`config.mk`:
```
export PLATFORM = ihp-sg13g2
export DESIGN_NAME = fetch_sequencer
export DESIGN_NICKNAME = d
export VERILOG_FILES = /design/src/rtl/ecap5_dproc_pkg.sv /design/src/rtl/fetch_sequencer.sv
export SDC_FILE = /design/constraint.sdc
export NUM_CORES = 1
export LEC_CHECK = 0
export BUFFER_PORTS_ARGS = -buffer_cell sg13g2_buf_2
export CORE_AREA = 18 18 169 172
export CTS_BUF_LIST = sg13g2_buf_2
export DETAILED_ROUTE_END_ITERATION = 16
export DIE_AREA = 0 0 187 190
export PLACE_DENSITY = 0.82
export REMOVE_ABC_BUFFERS = 1
export SETUP_SLACK_MARGIN = 0.5
export SYNTH_ARGS = -nofsm -noshare
export SYNTH_HDL_FRONTEND = slang
export SYNTH_SLANG_ARGS = --single-unit
```
`constraint.sdc`:
```
create_clock -name clk_i -period 1.85 [get_ports clk_i]
set_input_delay 0.0925 -clock clk_i [delete_from_list [all_inputs] [get_ports clk_i]]
set_output_delay 0.0925 -clock clk_i [all_outputs]
set_load 0.05 [all_outputs]
```
`src/rtl/ecap5_dproc_pkg.sv`:
```
// Shared types and constants for the ecap5 processor front end.
package ecap5_dproc_pkg;

    localparam int unsigned XLEN = 32;

    localparam logic [XLEN-1:0] BOOT_ADDRESS      = 32'h0000_0000;
    localparam logic [XLEN-1:0] INTERRUPT_ADDRESS = 32'hFF00_000A;
    localparam logic [XLEN-1:0] DEBUG_ADDRESS     = 32'hFF00_000B;

    localparam logic [XLEN-1:0] PC_INCREMENT = 32'd4;

    typedef enum logic [1:0] {
        S_IDLE  = 2'd0,
        S_REQ   = 2'd1,
        S_OUT   = 2'd2,
        S_FLUSH = 2'd3
    } fetch_state_t;

endpackage

```
`src/rtl/fetch_sequencer.sv`:
```
// Non-pipelined instruction fetch controller: owns the PC, issues one fetch at a
// time and hands each instruction to decode, dropping responses made stale by redirects.
module fetch_sequencer
    import ecap5_dproc_pkg::*;
#(
    parameter logic [XLEN-1:0] BOOT_ADDR = BOOT_ADDRESS,
    parameter logic [XLEN-1:0] IRQ_ADDR  = INTERRUPT_ADDRESS,
    parameter logic [XLEN-1:0] DBG_ADDR  = DEBUG_ADDRESS
) (
    input  logic            clk_i,
    input  logic            rst_i,
    input  logic            irq_i,
    input  logic            drq_i,
    input  logic            branch_i,
    input  logic [XLEN-1:0] branch_target_i,
    input  logic            stall_i,
    output logic            if_req_o,
    output logic [XLEN-1:0] if_addr_o,
    input  logic            if_ack_i,
    input  logic [XLEN-1:0] if_data_i,
    output logic [XLEN-1:0] instr_o,
    output logic [XLEN-1:0] pc_o,
    output logic            valid_o
);

    fetch_state_t    state_q, state_d;
    logic [XLEN-1:0] pc_q, pc_d;
    logic [XLEN-1:0] pending_q, pending_d;
    logic [XLEN-1:0] instr_d, pc_out_d;
    logic            redirect_c;
    logic [XLEN-1:0] target_c;

    // Redirect source priority: debug over interrupt over branch.
    always_comb begin
        redirect_c = drq_i | irq_i | branch_i;
        if (drq_i) begin
            target_c = DBG_ADDR;
        end else if (irq_i) begin
            target_c = IRQ_ADDR;
        end else begin
            target_c = branch_target_i;
        end
    end

    // Next-state, PC and presented-instruction selection.
    always_comb begin
        state_d   = state_q;
        pc_d      = pc_q;
        pending_d = pending_q;
        instr_d   = instr_o;
        pc_out_d  = pc_o;
        unique case (state_q)
            S_IDLE: begin
                if (redirect_c) begin
                    pc_d = target_c;
                end
                state_d = S_REQ;
            end
            S_REQ: begin
                if (if_ack_i) begin
                    if (redirect_c) begin
                        pc_d = target_c;
                    end else begin
                        instr_d  = if_data_i;
                        pc_out_d = pc_q;
                        state_d  = S_OUT;
                    end
                end else if (redirect_c) begin
                    // Keep the in-flight request stable; retarget once it completes.
                    pending_d = target_c;
                    state_d   = S_FLUSH;
                end
            end
            S_OUT: begin
                if (redirect_c) begin
                    pc_d    = target_c;
                    state_d = S_REQ;
                end else if (!stall_i) begin
                    pc_d    = pc_q + PC_INCREMENT;
                    state_d = S_REQ;
                end
            end
            S_FLUSH: begin
                if (if_ack_i) begin
                    pc_d    = redirect_c ? target_c : pending_q;
                    state_d = S_REQ;
                end else if (redirect_c) begin
                    pending_d = target_c;
                end
            end
            default: state_d = S_IDLE;
        endcase
    end

    // State, PC and registered outputs.
    always_ff @(posedge clk_i or negedge rst_i) begin
        if (!rst_i) begin
            state_q   <= S_IDLE;
            pc_q      <= BOOT_ADDR;
            pending_q <= '0;
            if_req_o  <= 1'b0;
            if_addr_o <= BOOT_ADDR;
            instr_o   <= '0;
            pc_o      <= '0;
            valid_o   <= 1'b0;
        end else begin
            state_q   <= state_d;
            pc_q      <= pc_d;
            pending_q <= pending_d;
            if_req_o  <= (state_d == S_REQ) || (state_d == S_FLUSH);
            if_addr_o <= pc_d;
            instr_o   <= instr_d;
            pc_o      <= pc_out_d;
            valid_o   <= (state_d == S_OUT);
        end
    end

endmodule
```
== Yosys cells after proc, flatten, opt, wreduce, memory -nomap -nowiden ==
Index checks and enable logic that the tools add are counted.

* Flip-flop bits (word level): 132
* Input bits: 71
* Output and inout port bits: 98
* Word-level logic and storage cells: 43

* Add/subtract/negate cells: 1
* Equal/unequal tests: 9
* Multiplexer cells: 16
* Bitwise gates (word level): 4
* Reduce and logical (&&, ||, !) cells: 6

{| class="wikitable"
|+ Operator list
! kind !! count
|-
| $mux W32 || 8
|-
| $pmux W32 S4 || 1
|-
| $add A32 B3 Y32 const B || 1
|-
| $mux W2 || 6
|-
| $eq A2 B2 Y1 const B || 4
|-
| $pmux W2 S4 || 1
|-
| $reduce_and A3 Y1 || 2
|-
| $eq A2 B1 Y1 const B || 2
|-
| $ne A2 B2 Y1 const B || 2
|-
| $ne A3 B3 Y1 const B || 1
|-
| $logic_not A2 Y1 || 1
|-
| $not A1 Y1 || 2
|-
| $or A1 B1 Y1 || 2
|-
| $reduce_and A2 Y1 || 1
|-
| $reduce_or A2 Y1 || 1
|-
| $logic_or A1 B1 Y1 || 1
|}

== Longest topological paths before layout ==
Gate-level depths: netlist (run 1).

* Word-level depth: 7
* Mapped depth: 9
* Mapped depth without buffers: 5

== Least setup slack after synthesis (run 1) ==
Ideal clock, no wire load.

* Path type: register to register
* From: register pc_q[14]
* To: register pc_q[30]
* Library setup time: 139 ps
* Data arrival time: 1381 ps
* Required time: 1711 ps
* Setup slack: 330 ps
* Stages on the path, launching flop included: 7
* Buffers on the path: 1
* Period minus slack after synthesis: 1520 ps
* Path through: dfrbpq_1 -> buf_8 -> nand4_1 -> nor4_2 -> and4_1 -> nand4_1 -> a221oi_1

* Cells in the longest elaborated chain, start to end: 4

{| class="wikitable"
|+ Ends and longest elaborated chain
! what !! line !! text
|-
| from (decl) || fetch_sequencer.sv:27 || <nowiki>logic [XLEN-1:0] pc_q, pc_d;</nowiki>
|-
| from (signal assigned) || fetch_sequencer.sv:108 || <nowiki>pc_q <= pc_d;</nowiki>
|-
| $add A32 B3 Y32 || fetch_sequencer.sv:79 || <nowiki>pc_d = pc_q + PC_INCREMENT;</nowiki>
|-
| $mux W32 || fetch_sequencer.sv:78 || <nowiki>end else if (!stall_i) begin</nowiki>
|-
| $mux W32 || fetch_sequencer.sv:75 || <nowiki>if (redirect_c) begin</nowiki>
|-
| $pmux W32 S4 || fetch_sequencer.sv:52 || <nowiki>unique case (state_q)</nowiki>
|}

No other way between the ends. The select of a mux whose other input is x is not followed.
A chain may end at the register's enable or synchronous reset.

== Final worst setup path (run 1) ==
* From: register pc_q[16]
* To: register pc_q[24]

Same word-level chain as after synthesis.

==> results_dict.tcl, run 1 <==
set metrics [dict create \
    hold_path.class "input port to flop" \
    wl_per_cell_um 28.5 \
    violations "fanout limit" \
    yosysWarnings 1 \
    arrival_ns 1.65 \
    finalCriticalPeriod_ns 1.36 \
    relSlewSlack 0.859 \
    final-setup-viol-count 0 \
    p_leak_uw 0.548 \
    start_kind "flop" \
    dp_hpwl_um 21400 \
    final_antenna_net_count 0 \
    fillers 1005 \
    critPathCaptureType "flop" \
    numCtsBuffers 49 \
    firstDrtPassIters 5 \
    boundaryPins 169 \
    start_util 0.536 \
    cts_tree "done" \
    wl_metal3_um 13500 \
    synthDistinctLibCells 34 \
    finalHoldViolCount 0 \
    fmax_mhz 733 \
    dp_slack_ns 0.321 \
    ys_top_cells_by_area "dfrbpq_1, mux2_1, a22oi_1" \
    power.density_mw_per_mm2 460 \
    synthDominantCellAreaShare 0.525 \
    critPathMaxFanout 7 \
    slowest_delay_ns 0.20 \
    grt_start_max_net_pins 17 \
    synth_most_common_cell "dfrbpq_1" \
    maxCapViolations 0 \
    grt_pass1_wl_um 45900 \
    synthCells 709 \
    finalClockSkew_ns 0.0254 \
    crit_top_cell "buf_2" \
    clk_pin_slew_worst_paths_ns 0.05 \
    grt-ovfl-total 0 \
    dp.cells 912 \
    peakVddDrop_v 0.00616 \
    drt_iter0_drc 524 \
    n_antenna_cell 0 \
    critical_path_class "flop to flop" \
    placed_area_mm2 0.0139 \
    cts_max_path_buffers 3 \
    power_uw 7370 \
    die_y_um 190 \
    top_layer "Metal5" \
    slew_violations 0 \
    min_period_over_period 0.738 \
    fin_ws_ns 0.485 \
    avgSynthCellArea_um2 17.2 \
    grt_antenna_before_repair 0 \
    clk_latency_ns 0.43 \
    core-area_mm2 0.0228 \
    wl_metal2_um 15700 \
    vias_per_cell 6.39 \
    fin_cells 1082 \
    drv_fanout 1 \
    wl_um 30900 \
    tightest_slew_ns 0.354 \
    dr_wl_metal4_um 1660 \
    rsz0062_at_grt "yes" \
    swShare 0.268 \
    p_seq_frac 0.606 \
    clkPwrFrac 0.168 \
    p_sw_uw 1970 \
    nWellTaps 0 \
    portBuffers 168 \
    ys_top_cells_by_count "dfrbpq_1, a22oi_1, o21ai_1" \
    drive_gt1_frac 0.263 \
    seq_area_frac_synth 0.525 \
    cts.sinks 131 \
    area_growth_pct 31.1 \
    gp_congestion 0.521 \
    p_comb_frac 0.225 \
    worst_ep_required_time_ns 2.14 \
    post-route-drc-count 0 \
    rows 40 \
    final_cell_area_mm2 0.0160 \
    cts_root_buffer "buf_2" \
    yosysTopAreaCell "dfrbpq_1" \
    die_w_um 187 \
    path_cells "nand4_1, buf_2, nor4_2, buf_2, buf_2, nand4_1, a21oi_1, a221oi_1" \
    ys_ff_latch 131 \
    critical-path-slowest-cell "dfrbpq_2" \
    p_int_uw 5400 \
    grt_pass1_vias 6691 \
    synth_ff_type "dfrbpq_1" \
    syn-cell-area_mm2 0.0122 \
    track_usage 0.111 \
    htree_levels 5 \
    die_area_mm2 0.0355 \
    post-route-util 0.703 \
    outcome "finished with violations" \
    nNetsFinal 1152 \
    via_count 6911 \
]
[per-layer routing]
metal,GRT usage,up-vias
Metal5,0,-
Metal4,0.00283,4
Metal3,0.174,271
Metal2,0.278,3270
Metal1,-,3366
[path summary, 6_finish.rpt]
check | startpoint | endpoint | slack (ns) | depth (start not counted)
hold / removal | irq_i | pc_q[0] | 0.05 | 5
max in group asynchronous | rst_i | instr_o[7] | 1.25 | 4
setup reg to reg | pc_q[16] | pc_q[24] | 0.49 | 8
hold reg to reg | pc_o[30] | pc_o[30] | 0.29 | 2
setup / recovery | pc_q[16] | pc_q[24] | 0.49 | 8
min in group asynchronous | rst_i | instr_o[24] | 0.08 | 2
[registers in the layout, indices dropped and copies added, names as in the netlist]
register   count
pc_q          32
valid_o        1
instr_o       32
pc_o          32
state_q        2
pending_q     32
[through the flow]
step,TNS [ns],hold slack [ns]
4_1_cts,0,0.0106
3_5_place_dp,0,0.276
5_1_grt,0,0.0129
2_1_floorplan,-45.63,0.190
6_report,0,0.0546
3_3_place_gp,0,0.273
[timing repair]
action,CTS,global route
setup buffers,12,37
endpoints found under the hold margin,87,0
hold buffers,69,0
pin swaps,4,17
gates resized for setup,29,25
setup endpoints to repair,73,92
[cells in the final DEF, fill, tap and decap left out, types with 14 or more instances in the layout]
cell type,netlist,routed
dlygate4sd3_1,0,69
nand4_1,20,20
inv_1,62,65
nor2_1,27,21
nand2b_1,15,14
buf_2,17,244
a22oi_1,71,71
buf_1,33,110
a221oi_1,22,22
dfrbpq_2,0,16
mux2_1,51,51
a21oi_1,17,17
nand2_1,66,63
nand3_1,19,19
nor3_1,14,14
and2_1,16,16
dfrbpq_1,131,115
o21ai_1,71,71
[critical path: cells and delay by family (launching register included)]
family	cells	cell delay (ns)
flops	1	0.20
compound gates	2	0.24
buf+inv	3	0.38
simple gates	3	0.43
[kinds of logic after synthesis]
group | Yosys count | share of synthesized area
compound gates | 187 | 0.161
mux | 52 | 0.0774
flops | 131 | 0.525
buf+inv | 120 | 0.0710
xor+xnor | 14 | 0.0166
simple gates | 205 | 0.149
[cell type report]
| type | count | area, µm² | share of cell area |
|---|---|---|---|
| Sequential cell | 131 | 6450 | 0.402 |
| Multi-Input combinational cell | 458 | 5010 | 0.313 |
| Timing Repair Buffer | 378 | 3760 | 0.235 |
| Clock buffer | 49 | 445 | 0.0277 |
| Inverter | 63 | 345 | 0.0215 |
| Clock inverter | 3 | 16.3 | 0.00102 |
[power groups by stage]
stage | registers [µW] | logic, µW | clock network, µW
floorplan | 5100 | 354 | 0
global placement | 4500 | 1500 | 0
detailed placement | 4520 | 1510 | 0
CTS | 4470 | 1610 | 1220
global route | 4500 | 1760 | 1380
finish | 4470 | 1660 | 1240
No activity file was read; power rests on OpenSTA's default activity.
==> run 2, diff against run 1 <==
==> constraint.sdc (replaced) <==
create_clock -name clk_i -period 1.3 [get_ports clk_i]
set_input_delay 0.065 -clock clk_i [delete_from_list [all_inputs] [get_ports clk_i]]
set_output_delay 0.065 -clock clk_i [all_outputs]
set_load 0.05 [all_outputs]
==> run 2 against run 1 <==
Against the previous run: the run ends with fanout limit, setup timing unresolved; cell count increased by 17%; critical path type unchanged; critical path depth unchanged; design area increased by 35%; sequential power increased by 48%; flip-flop and latch count unchanged.
==> results_dict.tcl, run 2 (same netlist as run 1, synthesis figures left out) <==
set metrics [dict create \
    nWellTaps 0 \
    cts_root_buffer "buf_2" \
    multiInputGateArea_mm2 0.00513 \
    area_growth_pct 76.9 \
    drive_gt1_frac 0.393 \
    min_period_over_period 1.24 \
    finalHoldViolCount 0 \
    mostFrequentLayoutCells "buf_1, buf_2, buf_8" \
    cts_max_path_buffers 3 \
    track_usage 0.164 \
    dp.cells 962 \
    final-setup-viol-count 30 \
    critical_path_class "flop to flop" \
    grt_pass1_vias 8332 \
    firstDrtPassIters 5 \
    fin_ws_ns -0.316 \
    gp_congestion 0.502 \
    power.density_mw_per_mm2 597 \
    violations "fanout limit, setup timing" \
    r2r_slack_ns -0.32 \
    dr_wl_metal4_um 12400 \
    clk_latency_ns 0.48 \
    drt_iter0_drc 1576 \
    dp_hpwl_um 22100 \
    maxCapViolations 0 \
    wl_metal3_um 20900 \
    htree_levels 5 \
    grt_pass1_wl_um 65500 \
    cts.sinks 131 \
    grt_antenna_before_repair 0 \
    post-route-drc-count 0 \
    seqCellArea_mm2 0.00660 \
    wl_per_cell_um 46.2 \
    final_cell_area_mm2 0.0216 \
    p_leak_uw 0.411 \
    peakVddDrop_v 0.0129 \
    finalCriticalPeriod_ns 1.62 \
    slew_violations 0 \
    nNetsFinal 1336 \
    dp_slack_ns 0.000750 \
    via_count 9944 \
    hold_path.class "input port to flop" \
    tightest_slew_ns 0.342 \
    fillers 326 \
    start_kind "flop" \
    critPathMaxFanout 7 \
    cts_tree "done" \
    layout_commonest_cell "buf_1" \
    rsz0062_at_grt "yes" \
    fin_cells 1266 \
    grt-ovfl-total 0 \
    wl_metal2_um 24800 \
    start_util 0.536 \
    die_y_um 190 \
    core-area_mm2 0.0228 \
    wl_um 58500 \
    final_antenna_net_count 0 \
    die_w_um 187 \
    drv_fanout 1 \
    numCtsBuffers 49 \
    boundaryPins 169 \
    relSlewSlack 0.864 \
    grt_start_max_net_pins 17 \
    vias_per_cell 7.85 \
    finalClockSkew_ns 0.0386 \
    portBuffers 168 \
    n_antenna_cell 0 \
    worst_ep_required_time_ns 1.63 \
    critPathCaptureType "flop" \
    arrival_ns 1.95 \
    die_area_mm2 0.0355 \
    holdBufCountCts 67 \
    clk_pin_slew_worst_paths_ns 0.08 \
    placed_area_mm2 0.0144 \
    outcome "finished with violations" \
    rows 40 \
    power_uw 12900 \
    fmax_mhz 619 \
]
## run 2: cell type report
class	instances	share of cell area
Clock inverter	3	0.000755
Inverter	63	0.0162
Timing Repair Buffer	562	0.420
Clock buffer	49	0.0206
Sequential cell	131	0.305
Multi-Input combinational cell	458	0.237
## run 2: worst paths after layout
path,from,to,cells after the start
max,pc_q[14],pc_q[23],8
min,if_ack_i,pending_q[30],5
max reg2reg,pc_q[14],pc_q[23],8
min reg2reg,pending_q[28],pending_q[28],2
max in group asynchronous,rst_i,pending_q[16],4
min in group asynchronous,rst_i,pc_o[2],3
## run 2: where the power goes
group	switching (µW)	internal [µW]
Combinational	2140	2090
Sequential	389	6220
Clock	1320	753
Total	3860	9060
## run 2: timing repair
action	CTS	global route
setup endpoints to repair	229	233
resized for setup	508	91
pin swaps	70	52
setup buffers	114	71
endpoints found under the hold margin	98	1
## run 2: per-layer routing
layer,part of all wire,GRT usage
Metal2,0.42,0.424
Metal3,0.36,0.222
Metal4,0.21,0.0317
Metal5,0.0071,0.000402
## run 2: critical path, cell delays in order (launching register included)
cell	delay [ns]
dfrbpq_1	0.22
nand4_1	0.22
nor4_2	0.21
buf_2	0.16
buf_2	0.12
buf_8	0.09
nand3_1	0.14
or3_1	0.22
nand4_1	0.10
## run 2: per-stage QoR
| step | setup TNS (ns) | utilization | hold slack [ns] |
|---|---|---|---|
| final | -4.58 | 0.949 | 0.0252 |
| after global routing | -5.59 | 0.949 | -0.0356 |
| after global placement | 0 | 0.630 | 0.258 |
| after floorplan | -106.55 | - | 0.162 |
| after detailed placement | 0 | 0.630 | 0.258 |
| after CTS | 0 | 0.885 | -0.0230 |
==> run 3, diff against run 2 <==
--- a/config.mk
+++ b/config.mk
@@ -6,11 +6,13 @@
 export NUM_CORES = 1
 export LEC_CHECK = 0
 export BUFFER_PORTS_ARGS = -buffer_cell sg13g2_buf_2
-export CORE_AREA = 18 18 169 172
+export CELL_PAD_IN_SITES_DETAIL_PLACEMENT = 1
+export CELL_PAD_IN_SITES_GLOBAL_PLACEMENT = 2
+export CORE_AREA = 18 18 201 204
 export CTS_BUF_LIST = sg13g2_buf_2
 export DETAILED_ROUTE_END_ITERATION = 16
-export DIE_AREA = 0 0 187 190
-export PLACE_DENSITY = 0.82
+export DIE_AREA = 0 0 219 222
+export PLACE_DENSITY = 0.84
 export REMOVE_ABC_BUFFERS = 1
 export SETUP_SLACK_MARGIN = 0.5
 export SYNTH_ARGS = -nofsm -noshare
==> run 3 against run 2 <==
Against the previous run: the run still ends with fanout limit, setup timing unresolved; maximum frequency grew 15%; critical path depth is the same; combinational power is 2% lower; clock-buffer cell count did not move; sequential power down 0.6%; non-clock buffer count is 5 higher; largest power group unchanged; highest routed layer unchanged.
==> results_dict.tcl, run 3 (same netlist as run 1, synthesis figures left out) <==
set metrics [dict create \
    via_count 8292 \
    p_leak_uw 0.823 \
    violations "fanout limit, setup timing" \
    cts_tree "done" \
    fin_cells 1271 \
    finalCriticalPeriod_ns 1.41 \
    clk_latency_ns 0.48 \
    relSlewSlack 0.890 \
    finalClockSkew_ns 0.0407 \
    wl_metal2_um 26600 \
    maxCapViolations 0 \
    worst_ep_required_time_ns 1.63 \
    critPathCaptureType "flop" \
    drive_gt1_frac 0.400 \
    drt_iter0_drc 665 \
    firstDrtPassIters 8 \
    area_growth_pct 79.6 \
    core-area_mm2 0.0331 \
    numCtsBuffers 49 \
    nNetsFinal 1341 \
    die_area_mm2 0.0486 \
    grt_pass1_vias 7843 \
    gp_congestion 0.509 \
    fillers 1967 \
    layout_commonest_cell "buf_1" \
    dp_hpwl_um 26000 \
    die_w_um 219 \
    portBuffers 168 \
    dp.cells 980 \
    final-setup-viol-count 13 \
    wl_per_cell_um 38.7 \
    grt-ovfl-total 0 \
    peakVddDrop_v 0.00779 \
    rsz0062_at_grt "yes" \
    clk_pin_slew_worst_paths_ns 0.07 \
    grt_antenna_before_repair 0 \
    final_antenna_net_count 0 \
    start_util 0.369 \
    min_period_over_period 1.08 \
    grt_start_max_net_pins 17 \
    grt_pass1_wl_um 60900 \
    power.density_mw_per_mm2 579 \
    nWellTaps 0 \
    fin_ws_ns -0.105 \
    cts_root_buffer "buf_2" \
    fmax_mhz 712 \
    wl_um 49200 \
    outcome "finished with violations" \
    mostFrequentLayoutCells "buf_1, buf_2, buf_8" \
    htree_levels 5 \
    arrival_ns 1.74 \
    critical_path_class "flop to flop" \
    post-route-drc-count 0 \
    start_kind "flop" \
    critPathMaxFanout 6 \
    rows 48 \
    drv_fanout 1 \
    vias_per_cell 6.52 \
    wl_metal3_um 19900 \
    slew_violations 0 \
    hold_path.class "input port to flop" \
    post-route-util 0.663 \
    finalHoldViolCount 0 \
    track_usage 0.111 \
    die_y_um 222 \
    tightest_slew_ns 0.276 \
    n_antenna_cell 0 \
    dr_wl_metal4_um 2680 \
    cts_max_path_buffers 3 \
    cts.sinks 131 \
    boundaryPins 169 \
]
-- run 3: cell count changes in the layout (fill, tap and decap cells not counted), moves of 3 or more --
cell,delta
inv_2,-4
buf_8,+7
buf_16,+3
nand2_1,-5
nand2_2,+5
buf_1,-10
buf_4,+6
-- run 3: path summary, 6_finish.rpt --
kind                                 endpoint  slack, ns  depth (start not counted)          from
worst max register to register       pc_q[26]      -0.11                          8      pc_q[14]
worst min register to register   pending_q[0]       0.31                          2  pending_q[0]
min in group asynchronous        pending_q[9]       0.28                          2         rst_i
worst min-delay path                 pc_q[21]        0.1                          5       stall_i
max in group asynchronous       pending_q[31]       0.50                          4         rst_i
worst max-delay path                 pc_q[26]      -0.11                          8      pc_q[14]
-- run 3: final cells by class --
class / instances / area (µm²) / area share
flip-flops and latches: 131 / 6590 / 0.300
multi-input cells: 458 / 5130 / 0.234
clock buffers: 49 / 445 / 0.0203
repair buffers: 567 / 9400 / 0.428
inverters: 63 / 361 / 0.0165
clock inverters: 3 / 16.3 / 0.000744
-- run 3: power by group --
group          switching, µW  internal, µW  total [µW]
combinational           2000          2140        4140
sequential               345          6220        6560
clock                   1260           751        2010
-- run 3: per-stage QoR --
stage,area (µm²),total power [µW],TNS [ns],setup WS [ns],hold slack (ns)
2_1_floorplan,11700,7770,-106.55,-1.33,0.162
3_3_place_gp,14600,8660,-0.0975,-0.0451,0.258
3_5_place_dp,14600,8710,-0.215,-0.0602,0.260
4_1_cts,19900,11800,0,0.0312,-0.0444
5_1_grt,21900,13100,-1.77,-0.170,0.0472
6_report,21900,12700,-0.720,-0.105,0.0952
-- run 3: routing by layer --
metal   share of wire  vias up  track usage
Metal4          0.054       11      0.00239
Metal3           0.40      375        0.165
Metal5         0.0010        -            0
Metal2           0.54     4150        0.293
Metal1              -     3756            -
-- run 3: repair_timing --
action                                  CTS  global route
endpoints found under the setup margin  227           229
setup buffers                            92            79
gates cloned                              0             0
pin swaps                                53            56
hold buffers                             68             0
endpoints found under the hold margin    98             0
gates resized for setup                 451           157
-- run 3: worst max-delay path, cell delays in order, from the launching register on --
cell and delay (ns):
dfrbpq_2 0.22, nand4_1 0.16, buf_4 0.13, nor4_2 0.16, buf_8 0.14, buf_8 0.07, nand3_1 0.12, or2_1 0.14
a221oi_1 0.12
